==> config.mk <==
export PLATFORM = ihp-sg13g2
export DESIGN_NAME = superpixel_scan_mapper
export DESIGN_NICKNAME = d
export VERILOG_FILES = /design/src/rtl/superpixel_scan_mapper_pkg.sv /design/src/rtl/superpixel_scan_mapper_axis.sv /design/src/rtl/superpixel_scan_mapper.sv
export SDC_FILE = /design/constraint.sdc
export NUM_CORES = 1
export LEC_CHECK = 0
export ABC_AREA = 1
export ABC_CLOCK_PERIOD_IN_PS = 1500
export BUFFER_PORTS_ARGS = -buffer_cell sg13g2_buf_4
export CAP_MARGIN = 20
export CORE_MARGIN = 20
export CORE_UTILIZATION = 50
export CTS_CLUSTER_DIAMETER = 50
export DETAILED_ROUTE_END_ITERATION = 12
export PLACE_DENSITY_LB_ADDON = 0.15
export SLEW_MARGIN = 20
export SYNTH_ARGS = -nofsm -noshare
export SYNTH_HDL_FRONTEND = slang
export SYNTH_SLANG_ARGS = --single-unit
==> constraint.sdc <==
create_clock -name clk -period 1.5 [get_ports clk]
set_clock_uncertainty 0.2 [all_clocks]
set_input_delay 0.075 -clock clk [delete_from_list [all_inputs] [get_ports clk]]
set_output_delay 0.075 -clock clk [all_outputs]
set_load 0.01 [all_outputs]
==> src/rtl/superpixel_scan_mapper_pkg.sv <==
// Shared defaults and width helpers for the superpixel scan mapper.
// Widths are derived from counts, so a 1-value range still gets a 1-bit field.
package superpixel_scan_mapper_pkg;

    localparam int DEF_PIXEL_X_MAX = 640;
    localparam int DEF_PIXEL_Y_MAX = 480;
    localparam int DEF_SCALE_X     = 10;
    localparam int DEF_SCALE_Y     = 10;

    function automatic int clog2_min1(input int v);
        return (v <= 2) ? 1 : $clog2(v);
    endfunction

    function automatic int ceil_div(input int a, input int b);
        return (a + b - 1) / b;
    endfunction

endpackage

==> src/rtl/superpixel_scan_mapper_axis.sv <==
// One scan axis: pixel, sub-offset, superpixel index and the superpixel's clamped pixel bounds.
// cur_* is the position of the element consumed this cycle; clr forces it to 0 before advancing.
module superpixel_scan_mapper_axis
    import superpixel_scan_mapper_pkg::*;
#(
    parameter int LEN   = 640,
    parameter int SCALE = 10,
    localparam int PX_W = clog2_min1(LEN),
    localparam int SC_W = clog2_min1(SCALE),
    localparam int SP_W = clog2_min1(ceil_div(LEN, SCALE))
) (
    input  logic            clk,
    input  logic            rst,
    input  logic            clr,
    input  logic            adv,
    output logic [PX_W-1:0] cur_px,
    output logic [SC_W-1:0] cur_sub,
    output logic [SP_W-1:0] cur_sp,
    output logic [PX_W-1:0] cur_tl,
    output logic [PX_W-1:0] cur_br,
    output logic            wrap
);

    localparam int AW = PX_W + 1;
    localparam logic [PX_W-1:0] LAST_PX  = PX_W'(LEN - 1);
    localparam logic [SC_W-1:0] LAST_SUB = SC_W'(SCALE - 1);
    localparam logic [PX_W-1:0] BR0      = PX_W'(((SCALE < LEN) ? SCALE : LEN) - 1);

    logic [PX_W-1:0] px_q, px_d, tl_q, tl_d, br_q, br_d;
    logic [SC_W-1:0] sub_q, sub_d;
    logic [SP_W-1:0] sp_q, sp_d;
    logic [AW-1:0]   tl_next, br_next;

    always_comb begin
        cur_px  = clr ? '0  : px_q;
        cur_sub = clr ? '0  : sub_q;
        cur_sp  = clr ? '0  : sp_q;
        cur_tl  = clr ? '0  : tl_q;
        cur_br  = clr ? BR0 : br_q;
        wrap    = adv && (cur_px == LAST_PX);
        // One extra bit so the unclamped right edge can be compared against LEN-1.
        tl_next = {1'b0, cur_tl} + AW'(SCALE);
        br_next = tl_next + AW'(SCALE - 1);
        px_d    = cur_px;
        sub_d   = cur_sub;
        sp_d    = cur_sp;
        tl_d    = cur_tl;
        br_d    = cur_br;
        if (adv) begin
            if (cur_px == LAST_PX) begin
                px_d  = '0;
                sub_d = '0;
                sp_d  = '0;
                tl_d  = '0;
                br_d  = BR0;
            end else begin
                px_d = cur_px + PX_W'(1);
                if (cur_sub == LAST_SUB) begin
                    sub_d = '0;
                    sp_d  = cur_sp + SP_W'(1);
                    tl_d  = tl_next[PX_W-1:0];
                    br_d  = (br_next > AW'(LEN - 1)) ? LAST_PX : br_next[PX_W-1:0];
                end else begin
                    sub_d = cur_sub + SC_W'(1);
                end
            end
        end
    end

    always_ff @(posedge clk) begin
        if (rst) begin
            px_q  <= '0;
            sub_q <= '0;
            sp_q  <= '0;
            tl_q  <= '0;
            br_q  <= BR0;
        end else begin
            px_q  <= px_d;
            sub_q <= sub_d;
            sp_q  <= sp_d;
            tl_q  <= tl_d;
            br_q  <= br_d;
        end
    end

endmodule

==> src/rtl/superpixel_scan_mapper.sv <==
// Streaming pixel-to-superpixel mapper: X axis advances per accepted pixel, Y axis per X wrap.
// Handshake: a pixel is consumed on any cycle with i_de=1 (no backpressure); o_valid marks the cycle after.
module superpixel_scan_mapper
    import superpixel_scan_mapper_pkg::*;
#(
    parameter int PIXEL_X_MAX = DEF_PIXEL_X_MAX,
    parameter int PIXEL_Y_MAX = DEF_PIXEL_Y_MAX,
    parameter int SCALE_X     = DEF_SCALE_X,
    parameter int SCALE_Y     = DEF_SCALE_Y,
    localparam int SPIXEL_X_MAX = ceil_div(PIXEL_X_MAX, SCALE_X),
    localparam int SPIXEL_Y_MAX = ceil_div(PIXEL_Y_MAX, SCALE_Y),
    localparam int SPX_W = clog2_min1(SPIXEL_X_MAX),
    localparam int SPY_W = clog2_min1(SPIXEL_Y_MAX),
    localparam int SCX_W = clog2_min1(SCALE_X),
    localparam int SCY_W = clog2_min1(SCALE_Y),
    localparam int PX_W  = clog2_min1(PIXEL_X_MAX),
    localparam int PY_W  = clog2_min1(PIXEL_Y_MAX)
) (
    input  logic             clk,
    input  logic             rst,
    input  logic             i_frame_start,
    input  logic             i_de,
    output logic             o_valid,
    output logic [SPX_W-1:0] o_sp_x,
    output logic [SPY_W-1:0] o_sp_y,
    output logic [SCX_W-1:0] o_sub_x,
    output logic [SCY_W-1:0] o_sub_y,
    output logic [PX_W-1:0]  o_tlx,
    output logic [PY_W-1:0]  o_tly,
    output logic [PX_W-1:0]  o_brx,
    output logic [PY_W-1:0]  o_bry,
    output logic             o_sp_first,
    output logic             o_sp_last,
    output logic             o_grid,
    output logic             o_overrun
);

    logic accept;
    logic [PX_W-1:0]  x_px, x_tl, x_br;
    logic [SCX_W-1:0] x_sub;
    logic [SPX_W-1:0] x_sp;
    logic             x_wrap;
    logic [PY_W-1:0]  y_px, y_tl, y_br;
    logic [SCY_W-1:0] y_sub;
    logic [SPY_W-1:0] y_sp;
    logic             y_wrap;

    logic             valid_q, valid_d, first_q, first_d, last_q, last_d, grid_q, grid_d;
    logic             overrun_q, overrun_d, frame_done_q, frame_done_d, rst_hold_q, rst_hold_d;
    logic [SPX_W-1:0] sp_x_q, sp_x_d;
    logic [SPY_W-1:0] sp_y_q, sp_y_d;
    logic [SCX_W-1:0] sub_x_q, sub_x_d;
    logic [SCY_W-1:0] sub_y_q, sub_y_d;
    logic [PX_W-1:0]  tlx_q, tlx_d, brx_q, brx_d;
    logic [PY_W-1:0]  tly_q, tly_d, bry_q, bry_d;

    superpixel_scan_mapper_axis #(.LEN(PIXEL_X_MAX), .SCALE(SCALE_X)) u_axis_x (
        .clk(clk), .rst(rst), .clr(i_frame_start), .adv(accept),
        .cur_px(x_px), .cur_sub(x_sub), .cur_sp(x_sp), .cur_tl(x_tl), .cur_br(x_br), .wrap(x_wrap)
    );

    superpixel_scan_mapper_axis #(.LEN(PIXEL_Y_MAX), .SCALE(SCALE_Y)) u_axis_y (
        .clk(clk), .rst(rst), .clr(i_frame_start), .adv(x_wrap),
        .cur_px(y_px), .cur_sub(y_sub), .cur_sp(y_sp), .cur_tl(y_tl), .cur_br(y_br), .wrap(y_wrap)
    );

    always_comb begin
        // The cycle right after reset is blocked too, so no pixel shows up one cycle out of reset.
        accept     = i_de && !rst_hold_q;
        rst_hold_d = 1'b0;
        valid_d    = accept;
        sp_x_d     = sp_x_q;
        sp_y_d     = sp_y_q;
        sub_x_d    = sub_x_q;
        sub_y_d    = sub_y_q;
        tlx_d      = tlx_q;
        tly_d      = tly_q;
        brx_d      = brx_q;
        bry_d      = bry_q;
        first_d    = first_q;
        last_d     = last_q;
        grid_d     = grid_q;
        if (accept) begin
            sp_x_d  = x_sp;
            sp_y_d  = y_sp;
            sub_x_d = x_sub;
            sub_y_d = y_sub;
            tlx_d   = x_tl;
            tly_d   = y_tl;
            brx_d   = x_br;
            bry_d   = y_br;
            first_d = (x_sub == '0) && (y_sub == '0);
            last_d  = (x_px == x_br) && (y_px == y_br);
            grid_d  = (x_sub == '0) || (y_sub == '0) || (x_px == x_br) || (y_px == y_br);
        end
        // A pixel arriving after the last line of a frame, with no new frame_start, is an overrun.
        frame_done_d = (!i_frame_start && frame_done_q) || y_wrap;
        overrun_d    = !i_frame_start && (overrun_q || (accept && frame_done_q));
    end

    always_ff @(posedge clk) begin
        if (rst) begin
            valid_q      <= 1'b0;
            sp_x_q       <= '0;
            sp_y_q       <= '0;
            sub_x_q      <= '0;
            sub_y_q      <= '0;
            tlx_q        <= '0;
            tly_q        <= '0;
            brx_q        <= '0;
            bry_q        <= '0;
            first_q      <= 1'b0;
            last_q       <= 1'b0;
            grid_q       <= 1'b0;
            overrun_q    <= 1'b0;
            frame_done_q <= 1'b0;
            rst_hold_q   <= 1'b1;
        end else begin
            valid_q      <= valid_d;
            sp_x_q       <= sp_x_d;
            sp_y_q       <= sp_y_d;
            sub_x_q      <= sub_x_d;
            sub_y_q      <= sub_y_d;
            tlx_q        <= tlx_d;
            tly_q        <= tly_d;
            brx_q        <= brx_d;
            bry_q        <= bry_d;
            first_q      <= first_d;
            last_q       <= last_d;
            grid_q       <= grid_d;
            overrun_q    <= overrun_d;
            frame_done_q <= frame_done_d;
            rst_hold_q   <= rst_hold_d;
        end
    end

    assign o_valid    = valid_q;
    assign o_sp_x     = sp_x_q;
    assign o_sp_y     = sp_y_q;
    assign o_sub_x    = sub_x_q;
    assign o_sub_y    = sub_y_q;
    assign o_tlx      = tlx_q;
    assign o_tly      = tly_q;
    assign o_brx      = brx_q;
    assign o_bry      = bry_q;
    assign o_sp_first = first_q;
    assign o_sp_last  = last_q;
    assign o_grid     = grid_q;
    assign o_overrun  = overrun_q;

endmodule

Word-level counts from Yosys, hierarchy flattened
Cells that the tools add are included.
{"block": "totals", "reg_bits": 142, "in_bits": 4, "output_inout_bits": 63, "elab_cells": 101}
{"block": "op_classes", "n_addsub": 10, "n_lt_le_gt_ge": 2, "eq_ne": 6, "n_mux": 41, "n_reduce_logical": 17}
{"cell": "$mux W10", "count": 12}
{"cell": "$mux W9", "count": 12}
{"cell": "$mux W6", "count": 8}
{"cell": "$mux W4", "count": 8}
{"cell": "$add A6 B1 Y6 const B", "count": 2}
{"cell": "$add A10 B4 Y11 const B", "count": 1}
{"cell": "$add A11 B4 Y11 const B", "count": 1}
{"cell": "$gt A11 B10 Y1 const B", "count": 1}
{"cell": "$add A10 B1 Y10 const B", "count": 1}
{"cell": "$add A10 B4 Y10 const B", "count": 1}
{"cell": "$add A9 B4 Y10 const B", "count": 1}
{"cell": "$eq A10 B10 Y1", "count": 1}
{"cell": "$eq A10 B10 Y1 const B", "count": 1}
{"cell": "$gt A10 B9 Y1 const B", "count": 1}
{"cell": "$add A9 B1 Y9 const B", "count": 1}
{"cell": "$eq A9 B9 Y1", "count": 1}
{"cell": "$eq A9 B9 Y1 const B", "count": 1}
{"cell": "$add A4 B1 Y4 const B", "count": 2}
{"cell": "$eq A4 B4 Y1 const B", "count": 2}
{"cell": "$logic_and A1 B1 Y1", "count": 8}
{"cell": "$logic_not A4 Y1", "count": 2}
{"cell": "$logic_or A1 B1 Y1", "count": 5}
{"cell": "$logic_not A1 Y1", "count": 2}
{"cell": "$mux W1", "count": 1}

Longest topological paths before layout
Gate-level depths: netlist (run 1).
{"block": "logic_depth", "word_depth": 8, "mapped_depth": 17, "mapped_depth_nobuf": 16}

Hierarchy
A second synthesis (run 1) with hierarchy kept.
{"block": "hier_totals", "hier_cells": 945, "hier_area_um2": 13854.6}
{"module": "superpixel_scan_mapper", "instances": 1, "cells_each": 322, "area_per_inst_um2": 5488.6}
{"module": "superpixel_scan_mapper_axis (u_axis_x)", "instances": 1, "cells_each": 322, "area_per_inst_um2": 4316.4}
{"module": "superpixel_scan_mapper_axis (u_axis_y)", "instances": 1, "cells_each": 301, "area_per_inst_um2": 4049.7}

Worst setup path after synthesis (run 1)
OpenSTA, ideal clock, no wires.
{"block": "synth_path", "path_type": "reg2reg", "from": "register u_axis_x.px_q[7]", "to": "register u_axis_y.sp_q[5]", "setup_time_ps": 120, "t_arrival_ps": 1260, "t_required_ps": 1180, "path_slack_ps": -80, "stages_incl_launch_ff": 11, "path_buffers": 1, "synth_period_minus_slack_ps": 1580, "path_cell_list": "dfrbpq_1 > buf_1 > nor4_2 > nand4_1 > nor3_2 > nand3_1 > nor2_2 > nand3_1 > nand2_1 > nand2_1 > nor2_1"}
{"block": "synth_between", "elab_chain_cells": 4}
{"item": "from (decl)", "line_no": "superpixel_scan_mapper_axis.sv:29", "rtl": "logic [PX_W-1:0] px_q, px_d, tl_q, tl_d, br_q, br_d;"}
{"item": "from (signal assigned)", "line_no": "superpixel_scan_mapper_axis.sv:78", "rtl": "px_q <= px_d;"}
{"item": "$mux W10", "line_no": "superpixel_scan_mapper_axis.sv:35", "rtl": "cur_px = clr ? '0 : px_q;"}
{"item": "$eq A10 B10 Y1", "line_no": "superpixel_scan_mapper_axis.sv:40", "rtl": "wrap = adv && (cur_px == LAST_PX);"}
{"item": "$logic_and A1 B1 Y1", "line_no": "superpixel_scan_mapper_axis.sv:40"}
{"item": "$mux W6", "line_no": "superpixel_scan_mapper_axis.sv:49", "rtl": "if (adv) begin"}
{"item": "to (signal assigned)", "line_no": "superpixel_scan_mapper_axis.sv:80", "rtl": "sp_q <= sp_d;"}
{"item": "to (decl)", "line_no": "superpixel_scan_mapper_axis.sv:31", "rtl": "logic [SP_W-1:0] sp_q, sp_d;"}
Every way passes these cells.
A chain may end at the register's enable or synchronous reset.

Final worst setup path (run 1)
{"block": "layout_path", "from": "register u_axis_x.px_q[2]", "to": "register u_axis_y.sp_q[5]"}
Same word-level chain as after synthesis.

==> run summary, run 1 <==
* diode count: 0
* cell count of the worst reg-to-reg path: 13
* cell types with the highest counts after synthesis: sg13g2_dfrbpq_1 (142), sg13g2_inv_1 (125), sg13g2_nand2_1 (112)
* count of vias placed by the detailed router: 7757
* detailed router's first-iteration violation count: 333
* number of warnings reported in the yosys synthesis log: 1
* first-pass GRT wire length: 48640 µm
* Area contributors post-synth: sg13g2_dfrbpq_1 (52%), sg13g2_o21ai_1 (7.2%), sg13g2_a21oi_1 (6.8%)
* overall power: 0.01029 W
* largest net degree at the start of global routing: 17
* number of routed nets with antenna violations: 0
* row cnt: 42
* final hold slack: -8.788 ps
* number of distinct library cells after synthesis: 31
* number of hold-slack violations in the final timing report: 2
* flip-flop and latch count after synthesis: 142
* CP Class: reg -> reg
* share of post-route cells with drive strength above 1: 0.2080
* multi-input combinational cell area: 5655 µm²
* kind of end point of the critical path: register
* critical path launch point type: register
* sequential cell area: 6965 µm²
* origin of the worst setup path: u_axis_x.px_q[2]
* x dimension of the die: 203.1 µm
* clock transition time at the flip-flop clock pins of the worst setup and hold paths: 20 ps
* Worst Hold Path Cells: 6
* post-synth top area cell: sg13g2_dfrbpq_1
* max capacitance violation total: 0
* origin of the critical flop-to-flop path: u_axis_x.px_q[2]
* period utilization: 1.139
* average size of a mapped cell: 14.68 µm²
* path category of the worst min-delay check: in -> reg
* gate count of the mapped netlist: 906
* most frequent cell after synthesis: sg13g2_dfrbpq_1
* largest buffer count on any clock path: 3
* TritonRoute pass-1 iters: 5
* Initial Util: 0.5148
* number of H-tree levels: 5
* RSZ-0062 raised after global routing: yes
* number of max-fanout violations in the final report: 1
* placeable core region: 25830 µm²
* y dimension of the die: 203.1 µm
* fraction of synthesized cell area taken by the top area cell type: 0.5231
* dominant synthesized flop cell: sg13g2_dfrbpq_1
* average wire per cell in the routed design: 21.60 µm
* Worst-Skew Late Latency: 380 ps
* relative max-transition margin: 0.9038
* clock root buffer: sg13g2_buf_8
* overall die area: 41250 µm²
* highest attainable clock frequency: 585.2 MHz
* number of pins with negative max-slew slack in the final report: 0
* status: finished with violations
* total standard cell area after synthesis: 13300 µm²
* worst-case setup margin in the final layout: -208.7 ps
* routed wire length: 31770 µm
* routed via count divided by cell count: 5.273
* sum of overflow across all layers after global routing: 0
* peak supply drop: 5858 µV
* total global-route track usage: 0.1008
* io pins: 67
* routability congestion estimate from global placement: 0.5149
* violated checks: negative hold slack, max-fanout violations, negative setup slack
* number of clock buffers inserted by TritonCTS: 49
* worst path required time: 1550 ps
* well tap count: 0
* quantity of I/O buffers inserted on ports: 66
* startpoint of the tightest hold check path: i_frame_start
* min cycle time layout: 1709 ps
* Filler Cells Inserted: 1081
* number of setup violations in the final report: 61
* leak pwr: 518.6 nW
* top fanout value on the critical path: 4
* Area growth, synth to finish: 50.61%
* hpwl dp: 22810 µm
* CTS sink count: 142
* fin nets: 1463
* total power density per cell area: 513.7 nW/µm²
* CP arrival: 1760 ps
* CTS tree: done
* number of antenna violations at the first check in global routing: 0
* # DRC: 0
* register area share after synthesis: 0.5231
* transition time at the pin with the least slew margin: 241.2 ps
* vias in the first global route: 7702
## routing by layer
layer	vias to the layer above	routed length [µm]	GRT usage
Metal1	4057	-	-
Metal3	236	14470	0.1685
Metal5	-	0	0
Metal2	3464	16050	0.2417
Metal4	0	1244	0.0009584
## report_power, final
group | switching, W | internal [W] | total [W]
Sequential | 0.0000353 | 0.00522 | 0.00526
Combinational | 0.000256 | 0.000203 | 0.000459
Clock | 0.00138 | 0.00319 | 0.00457
## placed cells by master, fill, tap and decap left out, drive strengths merged
master	instances
dlygate4sd3	18
nor3	42
nand4	8
nor4	8
a221oi	1
nand3b	3
tiehi	142
dfrbpq	142
a21o	2
nor2	114
nand2b	5
nand3	41
nand2	118
o21ai	106
xor2	3
buf	433
inv	141
xnor2	12
nor2b	20
and2	3
a21oi	100
a22oi	9
## repair_timing
item | in CTS | in global routing
setup endpoints to repair | 61 | 82
setup buffers | 38 | 26
hold buffers | 18 | 0
pin swaps | 33 | 39
hold endpoints to repair | 72 | 0
gates cloned | 0 | 0
resized for setup | 55 | 80
## layout make-up
cell class / instances / area share
clock buffers: 49 / 0.07509
clock inverters: 14 / 0.003804
inverters: 127 / 0.03768
multi-input cells: 595 / 0.2823
flip-flops and latches: 142 / 0.3477
tie cells: 142 / 0.05145
repair buffers: 402 / 0.2019
## sequential cells by signal, summed over array words and instances (netlist names), 4 cells and up
register	count
u_axis_x.sp_q	6
u_axis_x.br_q	10
u_axis_y.br_q	9
u_axis_y.sp_q	6
o_bry	9
o_sub_y	4
o_tlx	10
u_axis_y.px_q	9
u_axis_x.px_q	10
u_axis_y.sub_q	4
o_tly	9
o_sp_y	6
o_sp_x	6
u_axis_x.tl_q	10
u_axis_x.sub_q	4
o_brx	10
o_sub_x	4
u_axis_y.tl_q	9
## path summary, 6_finish.rpt
| check | endpoint | slack (ps) |
|---|---|---|
| max reg2reg | u_axis_y.sp_q[5] | -210 |
| max | u_axis_y.sp_q[5] | -210 |
| min reg2reg | o_overrun | 90 |
| min | o_tlx[3] | -9 |
## worst max-delay path, cell delays in order (launching register included)
cell and delay (ps):
sg13g2_dfrbpq_1 170, sg13g2_inv_2 30, sg13g2_nor2_2 60, sg13g2_nand2_2 80, sg13g2_nor3_2 90, sg13g2_nand4_1 140, sg13g2_buf_4 120, sg13g2_nor3_2 130
sg13g2_nand3_1 160, sg13g2_nor2_2 80, sg13g2_nand3_1 100, sg13g2_buf_1 100, sg13g2_nor2b_1 60, sg13g2_nor2_1 50
## logic make-up after synthesis
kind of cell | synth area share
AO/OA/AOI/OAI | 0.1509
XOR/XNOR | 0.01637
buffers and inverters | 0.08322
flip-flops | 0.5231
other | 0.0005457
AND/OR/NAND/NOR | 0.2259
## stage by stage
stage            util  instances  setup TNS, ps  worst slack, ps  area, µm²
3_5_place_dp   0.6631       1335          -7569           -225.1      17130
5_1_grt        0.7754       1471         -13700           -325.9      20030
2_1_floorplan       -       1047         -163.4           -67.70      14370
4_1_cts        0.7549       1450          -2612           -127.9      19500
3_3_place_gp   0.6631       1335          -5593           -212.1      17130
6_report       0.7754       1471          -6790           -208.7      20030
Note: power is estimated with default switching activity, not from simulation.
==> run 2: changes to the inputs <==
- MAX_ROUTING_LAYER: default -> Metal4
==> run 2 against run 1 <==
The flow still finishes with violations (negative hold slack, max-fanout violations, negative setup slack). Setup slack got worse by 19 ps. Register-to-register slack got worse by 20 ps. Clock-buffer cell count unchanged. Sequential cell count stayed put. Utilization rose by 0.063 points. Critical path type unchanged. Largest cell class unchanged.
==> run summary, run 2 (synthesis results as in run 1) <==
* sequential cell area: 6965 µm²
* Filler Cells Inserted: 1081
* row cnt: 42
* clock root buffer: sg13g2_buf_8
* first-pass GRT wire length: 48820 µm
* sum of overflow across all layers after global routing: 0
* placeable core region: 25830 µm²
* Initial Util: 0.5148
* clock transition time at the flip-flop clock pins of the worst setup and hold paths: 20 ps
* Internal: 0.008615 W
* period utilization: 1.152
* CP Class: reg -> reg
* worst path required time: 1550 ps
* vias in the first global route: 7748
* setup slack at placement: -225.1 ps
* largest buffer count on any clock path: 3
* relative contribution of the clock network to total power: 0.444
* well tap count: 0
* peak supply drop: 10770 µV
* multi-input combinational cell area: 5655 µm²
* count of buffer and inverter cells on the critical path: 3
* share of post-route cells with drive strength above 1: 0.2088
* critical path launch point type: register
* CTS sink count: 142
* highest attainable clock frequency: 578.8 MHz
* CTS tree: done
* max capacitance violation total: 0
* Area growth, synth to finish: 50.74%
* most frequent cells in the layout: sg13g2_buf_1 (257), sg13g2_tiehi (142), sg13g2_dfrbpq_1 (137)
* average wire per cell in the routed design: 21.60 µm
* quantity of I/O buffers inserted on ports: 66
* x dimension of the die: 203.1 µm
* relative max-transition margin: 0.9011
* routed via count divided by cell count: 5.273
* largest net degree at the start of global routing: 17
* switching part of the total: 0.1631
* slowest CP cell: sg13g2_dfrbpq_1
* total power density per cell area: 513.5 nW/µm²
* transition time at the pin with the least slew margin: 248.0 ps
* violated checks: negative hold slack, max-fanout violations, negative setup slack
* overall die area: 41250 µm²
* sum of Metal4 wire segment lengths after detailed routing: 1491 µm
* detailed router's first-iteration violation count: 383
* number of pins with negative max-slew slack in the final report: 0
* kind of end point of the critical path: register
* part of the total power dissipated in combinational logic: 0.045
* io pins: 67
* y dimension of the die: 203.1 µm
* fin nets: 1462
* total global-route track usage: 0.1398
* count of vias placed by the detailed router: 7752
* routed wl Metal3: 14450 µm
* number of setup violations in the final report: 61
* number of clock buffers inserted by TritonCTS: 49
* most common cell after layout, fill and taps aside: sg13g2_buf_1
* cell family with the largest share of critical-path delay: simple AND/OR/NAND/NOR gates
* number of routed nets with antenna violations: 0
* status: finished with violations
* min cycle time layout: 1728 ps
* TritonRoute pass-1 iters: 4
* Setup Total Neg Slack: -7291 ps
* relative contribution of sequential cells to total power: 0.511
* final hold slack: -8.592 ps
* top fanout value on the critical path: 4
* path category of the worst min-delay check: in -> reg
* # DRC: 0
* cell breakdown of the critical path: inv_2, nor2_2, nand2_2, nor3_2, nand4_1, buf_4, nor3_2, nand3_1, nor2_2, nand3_1, buf_1, nor2b_1, nor2_1
* number of max-fanout violations in the final report: 1
* routability congestion estimate from global placement: 0.6378
* RSZ-0062 raised after global routing: yes
* top layer reached by signal wires: Metal4
* switching power total: 0.001679 W
* leak pwr: 518.0 nW
* diode count: 0
* CP arrival: 1780 ps
* number of hold-slack violations in the final timing report: 2
* delay of the slowest cell on the worst path: 170 ps
* number of antenna violations at the first check in global routing: 0
* wire length on Metal2: 15810 µm
* worst-case setup margin in the final layout: -227.6 ps
* Worst-Skew Late Latency: 380 ps
* hpwl dp: 22810 µm
* routed wire length: 31750 µm
* number of H-tree levels: 5
-- run 2: cell type report --
type	instances	share of cell area
Tie cell	142	0.05141
Multi-Input combinational cell	595	0.2821
Clock inverter	14	0.003801
Clock buffer	49	0.07503
Timing Repair Buffer	401	0.2026
Sequential cell	142	0.3475
Inverter	127	0.03765
-- run 2: final timing paths --
kind	end	slack, ps	start	cells past startpoint
worst max-delay path	u_axis_y.sp_q[5]	-230	u_axis_x.px_q[2]	13
worst min-delay path	o_tlx[3]	-9	i_frame_start	6
worst max register to register	u_axis_y.sp_q[5]	-230	u_axis_x.px_q[2]	13
worst min register to register	o_bry[5]	90	o_bry[5]	2
-- run 2: metal layers --
metal   up-vias  GRT usage
Metal5        -          -
Metal4        0  0.0009584
Metal3      247     0.1683
Metal2     3443     0.2418
Metal1     4062          -
-- run 2: repair_timing --
item / CTS / global route
cloned: 0 / 0
hold buffers: 18 / 0
gates resized for setup: 55 / 82
pin swaps: 33 / 41
setup buffers: 38 / 25
endpoints found under the setup margin: 61 / 81
endpoints found under the hold margin: 72 / 0
-- run 2: power by group through the flow --
stage | clock (W) | sequential, W | combinational, W
2_1_floorplan | 0 | 0.00530 | 0.000179
3_3_place_gp | 0 | 0.00530 | 0.000400
3_5_place_dp | 0 | 0.00530 | 0.000404
4_1_cts | 0.00459 | 0.00526 | 0.000430
5_1_grt | 0.00478 | 0.00526 | 0.000507
6_report | 0.00457 | 0.00526 | 0.000461
-- run 2: stage by stage --
stage	util	area [µm²]	cells	total power (W)	hold WS, ps
floorplan	-	14370	1047	0.005484	-92.77
global placement	0.6631	17130	1335	0.005696	45.72
detailed placement	0.6631	17130	1335	0.005702	42.66
CTS	0.7549	19500	1450	0.01028	1.535
global route	0.7760	20050	1470	0.01055	5.643
finish	0.7760	20050	1470	0.01029	-8.592
-- run 2: tightest hold or removal path: stages --
cell	delay, ps
sg13g2_buf_4	110
sg13g2_inv_16	50
sg13g2_buf_8	80
sg13g2_nand2_2	40
sg13g2_buf_1	90
sg13g2_a21oi_1	70
==> run 3: changes to the inputs <==
- RECOVER_POWER: default -> 100
==> run 3 against run 2 <==
The run still ends with negative hold slack, max-fanout violations, negative setup slack unresolved. Clock-buffer cell count stayed put. Worst hold slack better by 0.79 ps. Final cell count did not move. Setup slack better by 15 ps. Critical path depth stayed put. Clock power about the same. Utilization fell by 1.1 points. Non-clock buffer count unchanged. Sequential share of layout area increased by 0.49 points. Global-route usage stayed put. First-iteration DRC count is 8.1% lower. Total power is 0.45% lower.
==> run summary, run 3 (synthesis results as in run 1) <==
* status: finished with violations
* violated checks: negative hold slack, max-fanout violations, negative setup slack
* TritonRoute pass-1 iters: 4
* first-pass GRT wire length: 48820 µm
* cell family with the largest share of critical-path delay: simple AND/OR/NAND/NOR gates
* Metal3 usage: 0.1683
* average wire per cell in the routed design: 21.65 µm
* transition time at the pin with the least slew margin: 252.6 ps
* routed wire length: 31830 µm
* relative max-transition margin: 0.8992
* origin of the critical flop-to-flop path: u_axis_x.px_q[2]
* largest net degree at the start of global routing: 17
* largest buffer count on any clock path: 3
* setup slack at placement: -225.1 ps
* most common cell after layout, fill and taps aside: sg13g2_buf_1
* leak pwr: 519.0 nW
* routability congestion estimate from global placement: 0.6378
* worst-case setup margin in the final layout: -212.3 ps
* origin of the worst setup path: u_axis_x.px_q[2]
* clock root buffer: sg13g2_buf_8
* total global-route track usage: 0.1398
* critical path launch point type: register
* clock transition time at the flip-flop clock pins of the worst setup and hold paths: 20 ps
* # DRC: 0
* period utilization: 1.142
* Metal2 demand-to-capacity share in global routing: 0.2418
* number of hold-slack violations in the final timing report: 2
* vias in the first global route: 7748
* final hold slack: -7.798 ps
* highest attainable clock frequency: 584.0 MHz
* peak supply drop: 10710 µV
* peak-usage layer in the global routing report: Metal2
* number of clock buffers inserted by TritonCTS: 49
* multi-input combinational cell area: 5648 µm²
* sequential cell area: 6965 µm²
* routed via count divided by cell count: 5.278
* CTS tree: done
* y dimension of the die: 203.1 µm
* share of post-route cells with drive strength above 1: 0.1592
* well tap count: 0
* delay of the slowest cell on the worst path: 170 ps
* top fanout value on the critical path: 4
* Area growth, synth to finish: 48.62%
* number of pins with negative max-slew slack in the final report: 0
* Worst-Skew Late Latency: 380 ps
* RSZ-0062 raised after global routing: yes
* detailed router's first-iteration violation count: 352
* number of routed nets with antenna violations: 0
* number of max-fanout violations in the final report: 1
* quantity of I/O buffers inserted on ports: 66
* placeable core region: 25830 µm²
* number of H-tree levels: 5
* fin nets: 1462
* count of buffer and inverter cells on the critical path: 3
* Initial Util: 0.5148
* CP Class: reg -> reg
* slowest CP cell: sg13g2_dfrbpq_1
* kind of end point of the critical path: register
* startpoint of the tightest hold check path: i_frame_start
* sum of overflow across all layers after global routing: 0
* max capacitance violation total: 0
* CTS sink count: 142
* CP arrival: 1770 ps
* min cycle time layout: 1712 ps
* Filler Cells Inserted: 1115
* most frequent cells in the layout: sg13g2_buf_1 (298), sg13g2_tiehi (142), sg13g2_dfrbpq_1 (137)
* x dimension of the die: 203.1 µm
* number of setup violations in the final report: 87
* total power density per cell area: 518.5 nW/µm²
* hpwl dp: 22810 µm
* Metal4 track utilization from global routing: 0.0009584
* row cnt: 42
* count of vias placed by the detailed router: 7759
* number of antenna violations at the first check in global routing: 0
* cell breakdown of the critical path: inv_2, nor2_2, nand2_2, nor3_2, nand4_1, buf_4, nor3_2, nand3_1, nor2_2, nand3_1, buf_1, nor2b_1, nor2_1
* path category of the worst min-delay check: in -> reg
* diode count: 0
* io pins: 67
* worst path required time: 1550 ps
* overall die area: 41250 µm²
[run 3: changes by cell type in the layout (fill, tap and decap cells not counted), moves of 2 or more]
cell,change
sg13g2_nor2_1,+2
sg13g2_nor2_2,-2
sg13g2_dlygate4sd2_1,+30
sg13g2_buf_1,+41
sg13g2_buf_2,-6
sg13g2_buf_4,-64
[run 3: repair_timing]
item / in CTS / in global routing
hold endpoints to repair: 72 / 0
setup buffers: 38 / 25
hold buffers: 18 / 0
gates resized for setup: 55 / 82
pin swaps: 33 / 41
endpoints found under the setup margin: 61 / 81
[run 3: worst min-delay path: stages]
cell,delay [ps]
sg13g2_buf_4,120
sg13g2_inv_16,50
sg13g2_buf_8,80
sg13g2_nand2_2,40
sg13g2_buf_1,90
sg13g2_a21oi_1,70
[run 3: path summary, 6_finish.rpt]
path,end,slack [ps],cells past startpoint
setup / recovery,u_axis_y.sp_q[5],-210,13
hold reg to reg,o_bry[5],80,2
hold / removal,o_tlx[3],-8,6
setup reg to reg,u_axis_y.sp_q[5],-210,13
[run 3: where the power goes]
| group | switching [W] | internal [W] |
|---|---|---|
| sequential | 0.0000302 | 0.00522 |
| combinational | 0.000256 | 0.000166 |
| clock | 0.00138 | 0.00319 |
| total | 0.00167 | 0.00858 |
[run 3: layout make-up]
cell class | instances | share of cell area
flip-flops and latches | 142 | 0.3524
multi-input cells | 595 | 0.2858
repair buffers | 401 | 0.1916
clock buffers | 49 | 0.07610
tie cells | 142 | 0.05214
inverters | 127 | 0.03819
clock inverters | 14 | 0.003855
[run 3: metal layers]
layer	vias up	wire, µm
Metal2	3454	15810
Metal4	0	1494
Metal3	249	14530
Metal1	4056	-
Metal5	-	0
[run 3: through the flow]
stage / TNS [ps] / cells / utilization / total power, W / area, µm²
after floorplan: -163.4 / 1047 / - / 0.005484 / 14370
after global placement: -5593 / 1335 / 0.6631 / 0.005696 / 17130
after detailed placement: -7569 / 1335 / 0.6631 / 0.005702 / 17130
after CTS: -2612 / 1450 / 0.7549 / 0.01028 / 19500
after global routing: -19370 / 1470 / 0.7651 / 0.01051 / 19770
final: -8433 / 1470 / 0.7651 / 0.01025 / 19770
